$ cat config.mk
export PLATFORM = ihp-sg13g2
export DESIGN_NAME = ring_station_arbiter
export DESIGN_NICKNAME = d
export VERILOG_FILES = /design/src/rtl/ring_pkg.sv /design/src/rtl/rr_picker.sv /design/src/rtl/ring_station_arbiter.sv
export SDC_FILE = /design/constraint.sdc
export NUM_CORES = 1
export LEC_CHECK = 0
export BUFFER_PORTS_ARGS = -buffer_cell sg13g2_buf_2
export CAP_MARGIN = 15
export CORE_MARGIN = 20
export CORE_UTILIZATION = 40
export DETAILED_ROUTE_END_ITERATION = 6
export PLACE_DENSITY = 0.65
export SYNTH_ARGS = -nofsm -noshare
export SYNTH_HDL_FRONTEND = slang
export SYNTH_SLANG_ARGS = --single-unit
$ cat constraint.sdc
create_clock -name clock -period 3.2 [get_ports clock]
set_input_delay 0.32 -clock clock [delete_from_list [all_inputs] [get_ports clock]]
set_output_delay 0.32 -clock clock [all_outputs]
set_load 0.05 [all_outputs]
$ cat src/rtl/ring_pkg.sv
// Shared ring definitions: slot-type encodings, message header layout and
// the station state encoding used by the ring station arbiter.
package ring_pkg;

    localparam logic [3:0] TOKEN     = 4'd1;
    localparam logic [3:0] NULL_SLOT = 4'd7;
    localparam logic [3:0] MESSAGE   = 4'd8;

    localparam int HDR_DEST_MSB = 17;
    localparam int HDR_DEST_LSB = 14;
    localparam int HDR_SRC_MSB  = 13;
    localparam int HDR_SRC_LSB  = 10;
    localparam int HDR_TYPE_MSB = 9;
    localparam int HDR_TYPE_LSB = 6;
    localparam int HDR_LEN_MSB  = 5;
    localparam int HDR_LEN_LSB  = 0;

    typedef enum logic [1:0] {
        ST_INIT = 2'd0,
        ST_PASS = 2'd1,
        ST_BUSY = 2'd2
    } state_t;

    function automatic logic [31:0] make_header(
        input logic [3:0] dest,
        input logic [3:0] src,
        input logic [3:0] typ,
        input logic [5:0] len
    );
        logic [31:0] hdr;
        hdr = '0;
        hdr[HDR_DEST_MSB:HDR_DEST_LSB] = dest;
        hdr[HDR_SRC_MSB:HDR_SRC_LSB]   = src;
        hdr[HDR_TYPE_MSB:HDR_TYPE_LSB] = typ;
        hdr[HDR_LEN_MSB:HDR_LEN_LSB]   = len;
        return hdr;
    endfunction

endpackage

$ cat src/rtl/rr_picker.sv
// Combinational round-robin pick: first asserted request at or after ptr,
// wrapping modulo NCLIENTS. The pointer itself is held by the parent.
module rr_picker #(
    parameter int NCLIENTS = 3,
    parameter int IW       = $clog2(NCLIENTS)
) (
    input  logic [NCLIENTS-1:0] req,
    input  logic [IW-1:0]       ptr,
    output logic                valid,
    output logic [IW-1:0]       idx
);

    int cand;

    // NOTE: every output and temporary gets a default first so no path through
    // the loop leaves a value unassigned and infers a latch.
    always_comb begin
        valid = 1'b0;
        idx   = '0;
        cand  = 0;
        for (int k = 0; k < NCLIENTS; k++) begin
            cand = int'(ptr) + k;
            if (cand >= NCLIENTS) cand = cand - NCLIENTS;
            if (!valid && req[cand]) begin
                valid = 1'b1;
                idx   = IW'(cand);
            end
        end
    end

endmodule

$ cat src/rtl/ring_station_arbiter.sv
// Per-core ring station: shares the single ring token among local clients,
// muxes the holder onto the ring and regenerates the token on release.
module ring_station_arbiter
    import ring_pkg::*;
#(
    parameter int NCLIENTS          = 3,
    parameter int MAX_HOLD          = 63,
    parameter int TOKEN_MASTER_CORE = 1
) (
    input  logic                     clock,
    input  logic                     reset,
    input  logic [3:0]               whichCore,
    input  logic [31:0]              RingIn,
    input  logic [3:0]               SlotTypeIn,
    input  logic [3:0]               SourceIn,
    output logic [31:0]              RingOut,
    output logic [3:0]               SlotTypeOut,
    output logic [3:0]               SourceOut,
    input  logic [NCLIENTS-1:0]      clientWantsToken,
    input  logic [NCLIENTS-1:0]      clientDriveRing,
    input  logic [32*NCLIENTS-1:0]   clientRingOut,
    input  logic [4*NCLIENTS-1:0]    clientSlotTypeOut,
    input  logic [4*NCLIENTS-1:0]    clientSourceOut,
    output logic [NCLIENTS-1:0]      clientAcquireToken,
    output logic                     holdErr
);

    localparam int IW = $clog2(NCLIENTS);
    localparam int HW = $clog2(MAX_HOLD + 1);
    localparam logic [HW-1:0] HOLD_LIMIT = HW'(MAX_HOLD);
    localparam logic [3:0]    MASTER_ID  = 4'(TOKEN_MASTER_CORE);

    state_t        state;
    logic [IW-1:0] rr_ptr;
    logic [IW-1:0] grant_idx;
    logic [HW-1:0] hold_cnt;
    logic [HW-1:0] hold_next;

    logic          pick_valid;
    logic [IW-1:0] pick_idx;
    logic [IW-1:0] next_ptr;
    logic          take;

    logic [31:0] cl_data [NCLIENTS];
    logic [3:0]  cl_type [NCLIENTS];
    logic [3:0]  cl_src  [NCLIENTS];

    for (genvar i = 0; i < NCLIENTS; i++) begin : g_unpack
        assign cl_data[i] = clientRingOut[32*i +: 32];
        assign cl_type[i] = clientSlotTypeOut[4*i +: 4];
        assign cl_src[i]  = clientSourceOut[4*i +: 4];
    end

    rr_picker #(
        .NCLIENTS (NCLIENTS),
        .IW       (IW)
    ) u_picker (
        .req   (clientWantsToken),
        .ptr   (rr_ptr),
        .valid (pick_valid),
        .idx   (pick_idx)
    );

    assign take      = (state == ST_PASS) && (SlotTypeIn == TOKEN) && pick_valid;
    assign next_ptr  = (pick_idx == IW'(NCLIENTS - 1)) ? '0 : pick_idx + 1'b1;
    assign hold_next = (hold_cnt == '1) ? hold_cnt : hold_cnt + 1'b1;

    // The grant strobe is combinational so the client sees it in the very
    // slot it is allowed to fill.
    always_comb begin
        clientAcquireToken = '0;
        if (take) clientAcquireToken[pick_idx] = 1'b1;
    end

    // NOTE: all sequential state uses non-blocking assignments so every
    // register samples pre-edge values regardless of statement order.
    always_ff @(posedge clock or negedge reset) begin
        if (!reset) begin
            state       <= ST_INIT;
            RingOut     <= '0;
            SlotTypeOut <= NULL_SLOT;
            SourceOut   <= '0;
            rr_ptr      <= '0;
            grant_idx   <= '0;
            hold_cnt    <= '0;
            holdErr     <= 1'b0;
        end else begin
            case (state)
                ST_INIT: begin
                    RingOut   <= RingIn;
                    SourceOut <= SourceIn;
                    if (whichCore == MASTER_ID) begin
                        SlotTypeOut <= TOKEN;
                        SourceOut   <= whichCore;
                    end else begin
                        SlotTypeOut <= SlotTypeIn;
                    end
                    state <= ST_PASS;
                end

                ST_PASS: begin
                    if (take) begin
                        rr_ptr    <= next_ptr;
                        grant_idx <= pick_idx;
                        hold_cnt  <= HW'(1);
                        if (clientDriveRing[pick_idx]) begin
                            RingOut     <= cl_data[pick_idx];
                            SlotTypeOut <= cl_type[pick_idx];
                            SourceOut   <= cl_src[pick_idx];
                            if (MAX_HOLD <= 1) holdErr <= 1'b1;
                            state <= ST_BUSY;
                        end else begin
                            // Zero-length grant: the token goes straight back out.
                            RingOut     <= '0;
                            SlotTypeOut <= TOKEN;
                            SourceOut   <= whichCore;
                        end
                    end else begin
                        RingOut     <= RingIn;
                        SlotTypeOut <= SlotTypeIn;
                        SourceOut   <= SourceIn;
                    end
                end

                ST_BUSY: begin
                    // Only one token exists on the ring; a second one is a protocol fault.
                    if (SlotTypeIn == TOKEN) holdErr <= 1'b1;
                    if (clientDriveRing[grant_idx]) begin
                        RingOut     <= cl_data[grant_idx];
                        SlotTypeOut <= cl_type[grant_idx];
                        SourceOut   <= cl_src[grant_idx];
                        hold_cnt    <= hold_next;
                        if (hold_next >= HOLD_LIMIT) holdErr <= 1'b1;
                    end else begin
                        RingOut     <= '0;
                        SlotTypeOut <= TOKEN;
                        SourceOut   <= whichCore;
                        state       <= ST_PASS;
                    end
                end

                default: state <= ST_PASS;
            endcase
        end
    end

endmodule

# --- Yosys cells after proc, flatten, opt, wreduce, memory -nomap -nowiden ---
# Index checks and enable logic that the tools add are counted.
op_classes:
  n_addsub: 7
  magnitude_cmp: 12
  eq_ne: 10
  muxes: 69
  n_bitwise: 2
  reduce_logical: 13
op_table:
  columns: ["operator", "count"]
  rows:
  - ["two-way mux 32 bit", 10]
  - ["binary-select mux 32 bit (select 2 bit)", 2]
  - ["< comparator 32 x 4 -> 1 bit (second input constant)", 3]
  - ["case mux 32 bit (3 select lines)", 1]
  - ["greater-or-equal comparator 32 x 3 -> 1 bit (second input constant)", 2]
  - ["two-way mux 4 bit", 16]
  - ["subtractor 32 x 3 -> 32 bit (second input constant)", 2]
  - ["binary-select mux 4 bit (select 2 bit)", 4]
  - ["case mux 4 bit (3 select lines)", 2]
  - ["two-way mux 6 bit", 3]
  - ["two-way mux 1 bit", 15]
  - ["two-way mux 2 bit", 7]
  - ["case mux 6 bit (2 select lines)", 1]
  - ["binary-select mux 1 bit (select 2 bit)", 5]
  - ["equality test 4 x 1 -> 1 bit (second input constant)", 2]
  - ["adder 6 x 1 -> 6 bit (second input constant)", 1]
  - ["equality test 6 bit (second input constant)", 1]
  - ["greater-or-equal comparator 3 bit (second input constant)", 2]
  - ["greater-or-equal comparator 6 bit (second input constant)", 1]
  - ["< comparator 2 x 3 -> 1 bit (second input constant)", 2]
  - ["inequality test 2 bit (second input constant)", 3]
  - ["NOT 2 -> 3 bit", 2]
  - ["AND reduction 3 bit", 2]
  - ["logical AND 1 bit", 5]
  - ["17 further kinds", 19]
totals:
  register_bits: 53
  elab_cells: 121

# --- Depth between registers and ports, before layout ---
# Gate-level depths: netlist of the first run.
logic_depth:
  depth_word: 19
  ltp_mapped: 10
  depth_no_buf: 6

# --- Hierarchy ---
# From an unflattened synthesis of the first run, not the netlist that was laid out.
unflattened:
  hier_cells: 537
  hier_area_um2: 8536.1
by_module_without_submodules:
  columns: ["module", "instances", "cells_each", "area_per_inst_um2"]
  rows:
  - ["ring_station_arbiter", 1, 527, 8439.9]
  - ["rr_picker", 1, 10, 96.2]

# --- Least setup slack after synthesis of the first run ---
# OpenSTA, ideal clock, no wires.
synth_timing:
  path_type: "input-to-output"
  start: "input port SlotTypeIn[1]"
  end: "output port clientAcquireToken[0]"
  arrival_time_ns: 1.291
  required_time_ns: 2.880
  setup_slack_ns: 1.589
  cell_stages: 4
  n_path_buf: 0
  path_cell_list: "nand2b_2 nor4_2 nand2_2 nor3_1"
synth_via:
  elab_chain_len: 4
synth_rtl:
  columns: ["item", "line", "rtl"]
  rows:
  - ["start: declaration", "ring_station_arbiter.sv:14", "input logic [3:0] SlotTypeIn,"]
  - ["equality test 4 x 1 -> 1 bit", "ring_station_arbiter.sv:64", "assign take = (state == ST_PASS) && (SlotTypeIn == TOKEN) && pick_valid;"]
  - ["logical AND 1 bit (2 in a row)", "ring_station_arbiter.sv:64", null]
  - ["two-way mux 3 bit", "ring_station_arbiter.sv:72", "if (take) clientAcquireToken[pick_idx] = 1'b1;"]
  - ["end: declaration", "ring_station_arbiter.sv:24", "output logic [NCLIENTS-1:0] clientAcquireToken,"]
# Every way passes these cells.

# --- Worst setup path after layout of the first run ---
layout_timing:
  start: "register grant_idx[0]"
  end: "register RingOut[27]"
layout_via:
  elab_chain_len: 6
  word_cells_on_any_way: 8
  classes_between: "mux (7); bitwise (1)"
layout_rtl:
  columns: ["item", "line", "rtl"]
  rows:
  - ["start: declaration", "ring_station_arbiter.sv:35", "logic [IW-1:0] grant_idx;"]
  - ["start signal: assignment", "ring_station_arbiter.sv:104", "grant_idx <= pick_idx;"]
  - ["NOT 2 -> 3 bit (implied by the code)", "ring_station_arbiter.sv:129", "RingOut <= cl_data[grant_idx];"]
  - ["binary-select mux 32 bit (select 2 bit)", "ring_station_arbiter.sv:129", null]
  - ["two-way mux 32 bit (implied by the code) (2 in a row)", "ring_station_arbiter.sv:129", null]
  - ["two-way mux 32 bit *", "ring_station_arbiter.sv:128", "if (clientDriveRing[grant_idx]) begin"]
  - ["case mux 32 bit (3 select lines) *", "ring_station_arbiter.sv:88", "case (state)"]
  - ["end signal: assignment", "ring_station_arbiter.sv:90", "RingOut <= RingIn;"]
  - ["end signal: assignment", "ring_station_arbiter.sv:107", "RingOut <= cl_data[pick_idx];"]
  - ["end signal: assignment", "ring_station_arbiter.sv:129", null]
  - ["end: declaration", "ring_station_arbiter.sv:16", "output logic [31:0] RingOut,"]
# Mark *: on every way between the ends. The rest lies on a longest branch, timed or not. The select of a mux whose other input is x is not followed.
# A chain may end at the register's enable or synchronous reset.

==> results of run 1 <==
==> layout by cell type (no fill, tap or decap) <==
| cell | count |
|---|---|
| buf_2 | 215 |
| mux2_1 | 84 |
| a22oi_1 | 75 |
| buf_1 | 71 |
| inv_1 | 61 |
| nand2_1 | 54 |
| dfrbpq_1 | 52 |
| o21ai_1 | 47 |
| a21oi_1 | 45 |
| nor2b_1 | 35 |
| or2_1 | 34 |
| nand2_2 | 28 |
| nor2_1 | 17 |
| nor3_1 | 14 |
| and2_1 | 12 |
| a221oi_1 | 12 |
| buf_8 | 9 |
| a21o_1 | 8 |
| nand2b_1 | 5 |
| nand2b_2 | 3 |
| and3_1 | 3 |
| nand3_1 | 3 |
| nor2_2 | 2 |
| nor4_2 | 1 |
| nor2b_2 | 1 |
| a21oi_2 | 1 |
| and4_1 | 1 |
| nor4_1 | 1 |
| mux2_2 | 1 |
| nand3b_1 | 1 |
==> flip-flops by register name, summed over array words and instances, names as in the netlist <==
register	flops
grant_idx	2
rr_ptr	1
SlotTypeOut	4
SourceOut	4
RingOut	32
state	2
hold_cnt	6
holdErr	1
==> stage by stage <==
step / power, mW / hold WS (ns) / cell area [um^2] / setup WS (ns) / std cells
2_1_floorplan: 1.48 / 0.280 / 8930 / 1.59 / 649
3_3_place_gp: 1.67 / 0.284 / 10700 / 1.03 / 883
3_5_place_dp: 1.69 / 0.289 / 10700 / 0.962 / 883
4_1_cts: 2.08 / 0.300 / 11000 / 1.11 / 896
5_1_grt: 2.17 / 0.312 / 11000 / 0.916 / 896
6_report: 2.07 / 0.299 / 11000 / 1.08 / 896
==> kinds of logic after synthesis <==
group,count (synthesis),synth area share [%]
buffers and inverters,109,10.8
AOI/OAI and AO/OA,188,21.7
and+or+nand+nor,215,21.6
DFF,52,28.5
muxes,85,17.3
==> worst paths after layout <==
kind | from | to | slack [ns] | depth (start not counted)
worst max-delay path | grant_idx[0] | RingOut[27] | 1.08 | 10
worst min-delay path | RingOut[13] | RingOut[13] | 0.30 | 2
worst max register to register | grant_idx[0] | RingOut[27] | 1.08 | 10
worst min register to register | RingOut[13] | RingOut[13] | 0.30 | 2
max in group asynchronous | reset | RingOut[6] | 1.98 | 4
min in group asynchronous | reset | SourceOut[1] | 0.36 | 1
==> routing by layer <==
metal / share of wire, % / vias up
Metal1: - / 2798
Metal2: 51 / 2564
Metal3: 47 / 163
Metal4: 2.5 / 0
Metal5: 0 / -
==> synth_stat cells (all sizes together) <==
cell,n,area share [%]
nor2b,36,3.7
nor4,2,0.37
inv,57,3.5
and3,3,0.43
and2,12,1.2
a21o,8,1.1
nand3,3,0.30
and4,1,0.16
or2,34,3.5
a21oi,46,4.7
nor3,14,1.4
nor2,19,1.6
buf,52,7.4
mux2,85,17
o21ai,47,4.8
nand2b,8,1.0
a22oi,75,9.1
a221oi,12,2.0
nand2,82,7.8
nand3b,1,0.14
dfrbpq,52,29
==> critical path, stage by stage, from the launching register on <==
cell      delay, ns
dfrbpq_1       0.20
buf_1          0.20
buf_1          0.22
mux2_1         0.16
mux2_1         0.19
and2_1         0.19
buf_1          0.24
buf_1          0.20
buf_1          0.18
a22oi_1        0.11
a22oi_1        0.09
==> power by group <==
| part | total, mW | switching [mW] | internal, mW |
|---|---|---|---|
| Combinational | 0.744 | 0.412 | 0.331 |
| Sequential | 0.947 | 0.0253 | 0.922 |
| Clock | 0.379 | 0.167 | 0.211 |
==> area by class of cell <==
class | count | area [um^2]
fill | 1289 | 10400
clock inverter | 4 | 21.8
multi-input combinational | 488 | 5420
timing repair buffer | 286 | 2470
clock buffer | 9 | 212
inverter | 57 | 310
sequential | 52 | 2550
==> flow_metrics.py, run 1 <==
metrics = {
    "layout": {
        "antenna_cells": 0,
        "nNetsFinal": 1066,
        "fin_util_pct": 51.3,
        "area_growth_pct": 22.9,
        "layout-drive-gt1-share_pct": 29.1,
    },
    "floorplan": {
        "die_h_um": 189,
        "design.die.area_um2": 35900,
        "die_w_um": 189,
        "tapCellCount": 0,
        "coreArea_um2": 21400,
        "num_io_pins": 216,
        "start_util_pct": 41.8,
        "rows": 38,
    },
    "route": {
        "drt_pass1_iterations": 4,
        "num_vias": 5525,
        "avgRoutedWirePerCell_um": 30.1,
        "ant_nets": 0,
        "vias_per_cell": 6.17,
        "wl_metal2_um": 13800,
        "wl_metal3_um": 12600,
        "drt-initial-drc-count": 295,
        "drcViolationCount": 0,
        "wirelength_um": 27000,
        "dr_wl_metal4_um": 676,
    },
    "grt": {
        "grt_overflow": 0,
        "metal3_usage_pct": 16.1,
        "grt-busiest-layer": "Metal2",
        "use_metal4_pct": 0.0248,
        "grt_usage_pct": 9.78,
        "grt_max_degree": 9,
        "antenna_found_initial": 0,
        "globalRoutemetal2Util_pct": 23.8,
        "grt_pass1_vias": 5698,
        "grt_first_pass_wirelength_um": 40500,
    },
    "timing": {
        "tns_ns": 0,
        "rsz0062_at_grt": "false",
        "drv_fanout": 0,
        "post-route-period-util_pct": 66.2,
        "period_minus_slack_ns": 2.12,
        "fmax_mhz": 472,
        "setup_viol": 0,
        "final_hold_viol_count": 0,
        "slew_viol_final": 0,
        "slew_headroom_pct": 76.2,
        "skew_ns": 0.00395,
        "worst_pin_slew_ns": 0.598,
    },
    "clock_tree": {
        "clockBufferDepth": 2,
        "clk_latency_ns": 0.17,
        "clkTransAtPathRegs_ns": 0.03,
        "cts_root_buffer": "buf_8",
        "cts_made_buffers": 9,
        "postCtsSetupBuffers": 0,
        "tritoncts": "done",
        "cts-resized-gates": 0,
        "h-tree-depth": 3,
        "cts_sinks": 52,
        "cts-hold-fix-buffers": 0,
    },
    "synthesis": {
        "yosys_warnings": 1,
        "synth_seq_cells": 52,
        "synth_cell_types": 32,
        "seq_area_frac_synth_pct": 28.5,
        "syn_inst": 649,
        "syn_area_per_cell_um2": 13.8,
        "netlist_area_um2": 8930,
        "synth_nets": 821,
    },
    "power_and_ir_drop": {
        "leakagePower_nw": 710,
        "p_per_area_nw_per_um2": 189,
        "ir_drop_v": 0.00270,
    },
    "setup_path": {
        "crit_fanout": 8,
        "cp.arrival_ns": 2.17,
        "critPathCaptureType": "flip-flop",
        "startpoint_type": "flip-flop",
        "critPathKind": "flip-flop to flip-flop",
        "worstPathRequired_ns": 3.25,
    },
    "place": {
        "port-buffer-count": 215,
        "hpwl_um": 22900,
        "finalWeightedCongestion": 0.607,
    },
    "status": {
        "status": "finished, final reports clean",
    },
    "worst_hold_path": {
        "hold_class": "flip-flop to flip-flop",
    },
    "flow_run": {
        "cap_violations": 0,
    },
}
(Power assumes the default switching activity.)
==> run 2: changes to the inputs <==
PLACE_DENSITY = 0.68   (was 0.65)
clock period = 1.8 ns   (was 3.2 ns; I/O delays follow)
==> run 2 against run 1 <==
- via count shrank 1.6%
- register-to-register slack lost 0.95 ns
- non-clock buffer count grew 15
- critical path depth shrank 4
- combinational power grew 81%
- sequential share of layout area shrank 0.46 points
- routed wire length shrank 2.7%
- cell count grew 1.7%
- setup slack lost 0.95 ns
- critical path type is now flip-flop to output pin
- critical endpoint is now clientAcquireToken[2]
- largest power group unchanged
==> flow_metrics.py, run 2 (synthesis results as in run 1) <==
metrics = {
    "floorplan": {
        "start_util_pct": 41.8,
        "tapCellCount": 0,
        "design.die.area_um2": 35900,
        "rows": 38,
        "num_io_pins": 216,
        "coreArea_um2": 21400,
        "die_h_um": 189,
        "die_w_um": 189,
    },
    "route": {
        "vias_per_cell": 5.97,
        "drcViolationCount": 0,
        "num_vias": 5437,
        "drt_pass1_iterations": 5,
        "avgRoutedWirePerCell_um": 28.8,
        "drt-initial-drc-count": 268,
        "wirelength_um": 26300,
        "ant_nets": 0,
    },
    "place": {
        "finalWeightedCongestion": 0.598,
        "port-buffer-count": 215,
        "dp_slack_ns": 0.141,
        "postPlaceCellArea_um2": 11000,
        "placed_cells": 898,
        "hpwl_um": 22200,
    },
    "setup_path": {
        "path_buf_inv": 3,
        "cp.arrival_ns": 1.49,
        "cpMaxStageDelayCell": "dfrbpq_1",
        "slowest_delay_ns": 0.25,
        "critPathTopFamily": "buffers and inverters",
        "critPathCaptureType": "output pin",
        "cp_common_cell": "buf_2",
        "cp_cell_sequence": "buf_2 > nand2b_2 > a21o_1 > buf_1 > nor2_1 > buf_2",
        "worstPathRequired_ns": 1.62,
        "crit_fanout": 8,
        "critPathKind": "flip-flop to output pin",
        "startpoint_type": "flip-flop",
    },
    "clock_tree": {
        "clkTransAtPathRegs_ns": 0.04,
        "clockBufferDepth": 2,
        "tritoncts": "done",
        "cts_root_buffer": "buf_8",
        "clk_latency_ns": 0.18,
        "cts_sinks": 52,
        "postCtsSetupBuffers": 0,
        "cts-hold-fix-buffers": 0,
        "h-tree-depth": 3,
        "cts_made_buffers": 9,
        "cts-resized-gates": 0,
    },
    "layout": {
        "layout_commonest_cell": "buf_2",
        "regMostFlops": "RingOut",
        "antenna_cells": 0,
        "finish.instance_area_um2": 11200,
        "layout_common_cells": "227 x buf_2, 84 x mux2_1, 75 x a22oi_1",
        "final_cells": 911,
        "reg_top3": "RingOut x32, hold_cnt x6",
        "fillers": 1272,
        "nNetsFinal": 1081,
        "largest_reg_flops": 32,
        "area_growth_pct": 25.3,
        "layout-drive-gt1-share_pct": 30.6,
    },
    "power_and_ir_drop": {
        "p_clk_share_pct": 18.3,
        "p_per_area_nw_per_um2": 332,
        "leakagePower_nw": 700,
        "swShare_pct": 29.1,
        "p_int_mw": 2.64,
        "pwr-share-comb_pct": 36.4,
        "seqPwrFrac_pct": 45.3,
        "p_sw_mw": 1.08,
        "ir_drop_v": 0.00343,
        "power.total_mw": 3.72,
    },
    "grt": {
        "grt_usage_pct": 9.60,
        "antenna_found_initial": 0,
        "grt_overflow": 0,
        "grt_first_pass_wirelength_um": 39900,
        "grt_max_degree": 9,
        "grt_pass1_vias": 5852,
    },
    "timing": {
        "skew_ns": 0.00759,
        "slew_headroom_pct": 85.1,
        "rsz0062_at_grt": "false",
        "tns_ns": 0,
        "setup_viol": 0,
        "period_minus_slack_ns": 1.67,
        "drv_fanout": 0,
        "fmax_mhz": 599,
        "slew_viol_final": 0,
        "post-route-period-util_pct": 92.8,
        "finalWorstSetupSlack_ns": 0.129,
        "final_hold_viol_count": 0,
        "worst_pin_slew_ns": 0.373,
    },
    "status": {
        "status": "finished, final reports clean",
    },
    "worst_hold_path": {
        "hold_class": "primary input to flip-flop",
    },
    "flow_run": {
        "cap_violations": 0,
    },
}
[run 2: power by group through the flow]
stage | Clock [mW] | Sequential [mW] | Combinational (mW)
floorplan | 0 | 1.78 | 0.845
global placement | 0 | 1.69 | 1.33
detailed placement | 0 | 1.70 | 1.34
CTS | 0.699 | 1.68 | 1.34
global route | 0.739 | 1.69 | 1.46
finish | 0.681 | 1.68 | 1.35
[run 2: final timing paths]
path,from,to,slack (ns),depth (start not counted)
worst max-delay path,grant_idx[0],clientAcquireToken[2],0.13,6
worst min-delay path,SourceIn[3],SourceOut[3],0.21,3
worst max register to register,grant_idx[0],RingOut[23],0.13,8
worst min register to register,holdErr,holdErr,0.29,2
max in group asynchronous,reset,RingOut[3],0.99,3
min in group asynchronous,reset,SourceOut[1],0.26,1
[run 2: area by class of cell]
class / count / area, um^2 / share of cell area, %
clock buffers: 9 / 212 / 1.90
flip-flops and latches: 52 / 2550 / 22.8
repair buffers: 301 / 2690 / 24.0
clock inverters: 4 / 21.8 / 0.195
inverters: 57 / 310 / 2.77
multi-input cells: 488 / 5420 / 48.4
[run 2: routing by layer]
metal   vias to the layer above  routed length, um  GRT usage (%)
Metal1                     2823                  -              -
Metal3                      119              12800           16.9
Metal4                        0                668              0
Metal5                        -                  0              0
Metal2                     2495              12800           22.0
[run 2: worst min-delay path, cell delays in order]
cell      delay, ns
buf_2          0.05
a221oi_1       0.06
o21ai_1        0.03
[run 2: per-stage QoR]
step | hold WS, ns | util (%)
2_1_floorplan | 0.277 | -
3_3_place_gp | 0.277 | 51.3
3_5_place_dp | 0.275 | 51.3
4_1_cts | 0.199 | 52.4
5_1_grt | 0.208 | 52.4
6_report | 0.209 | 52.4
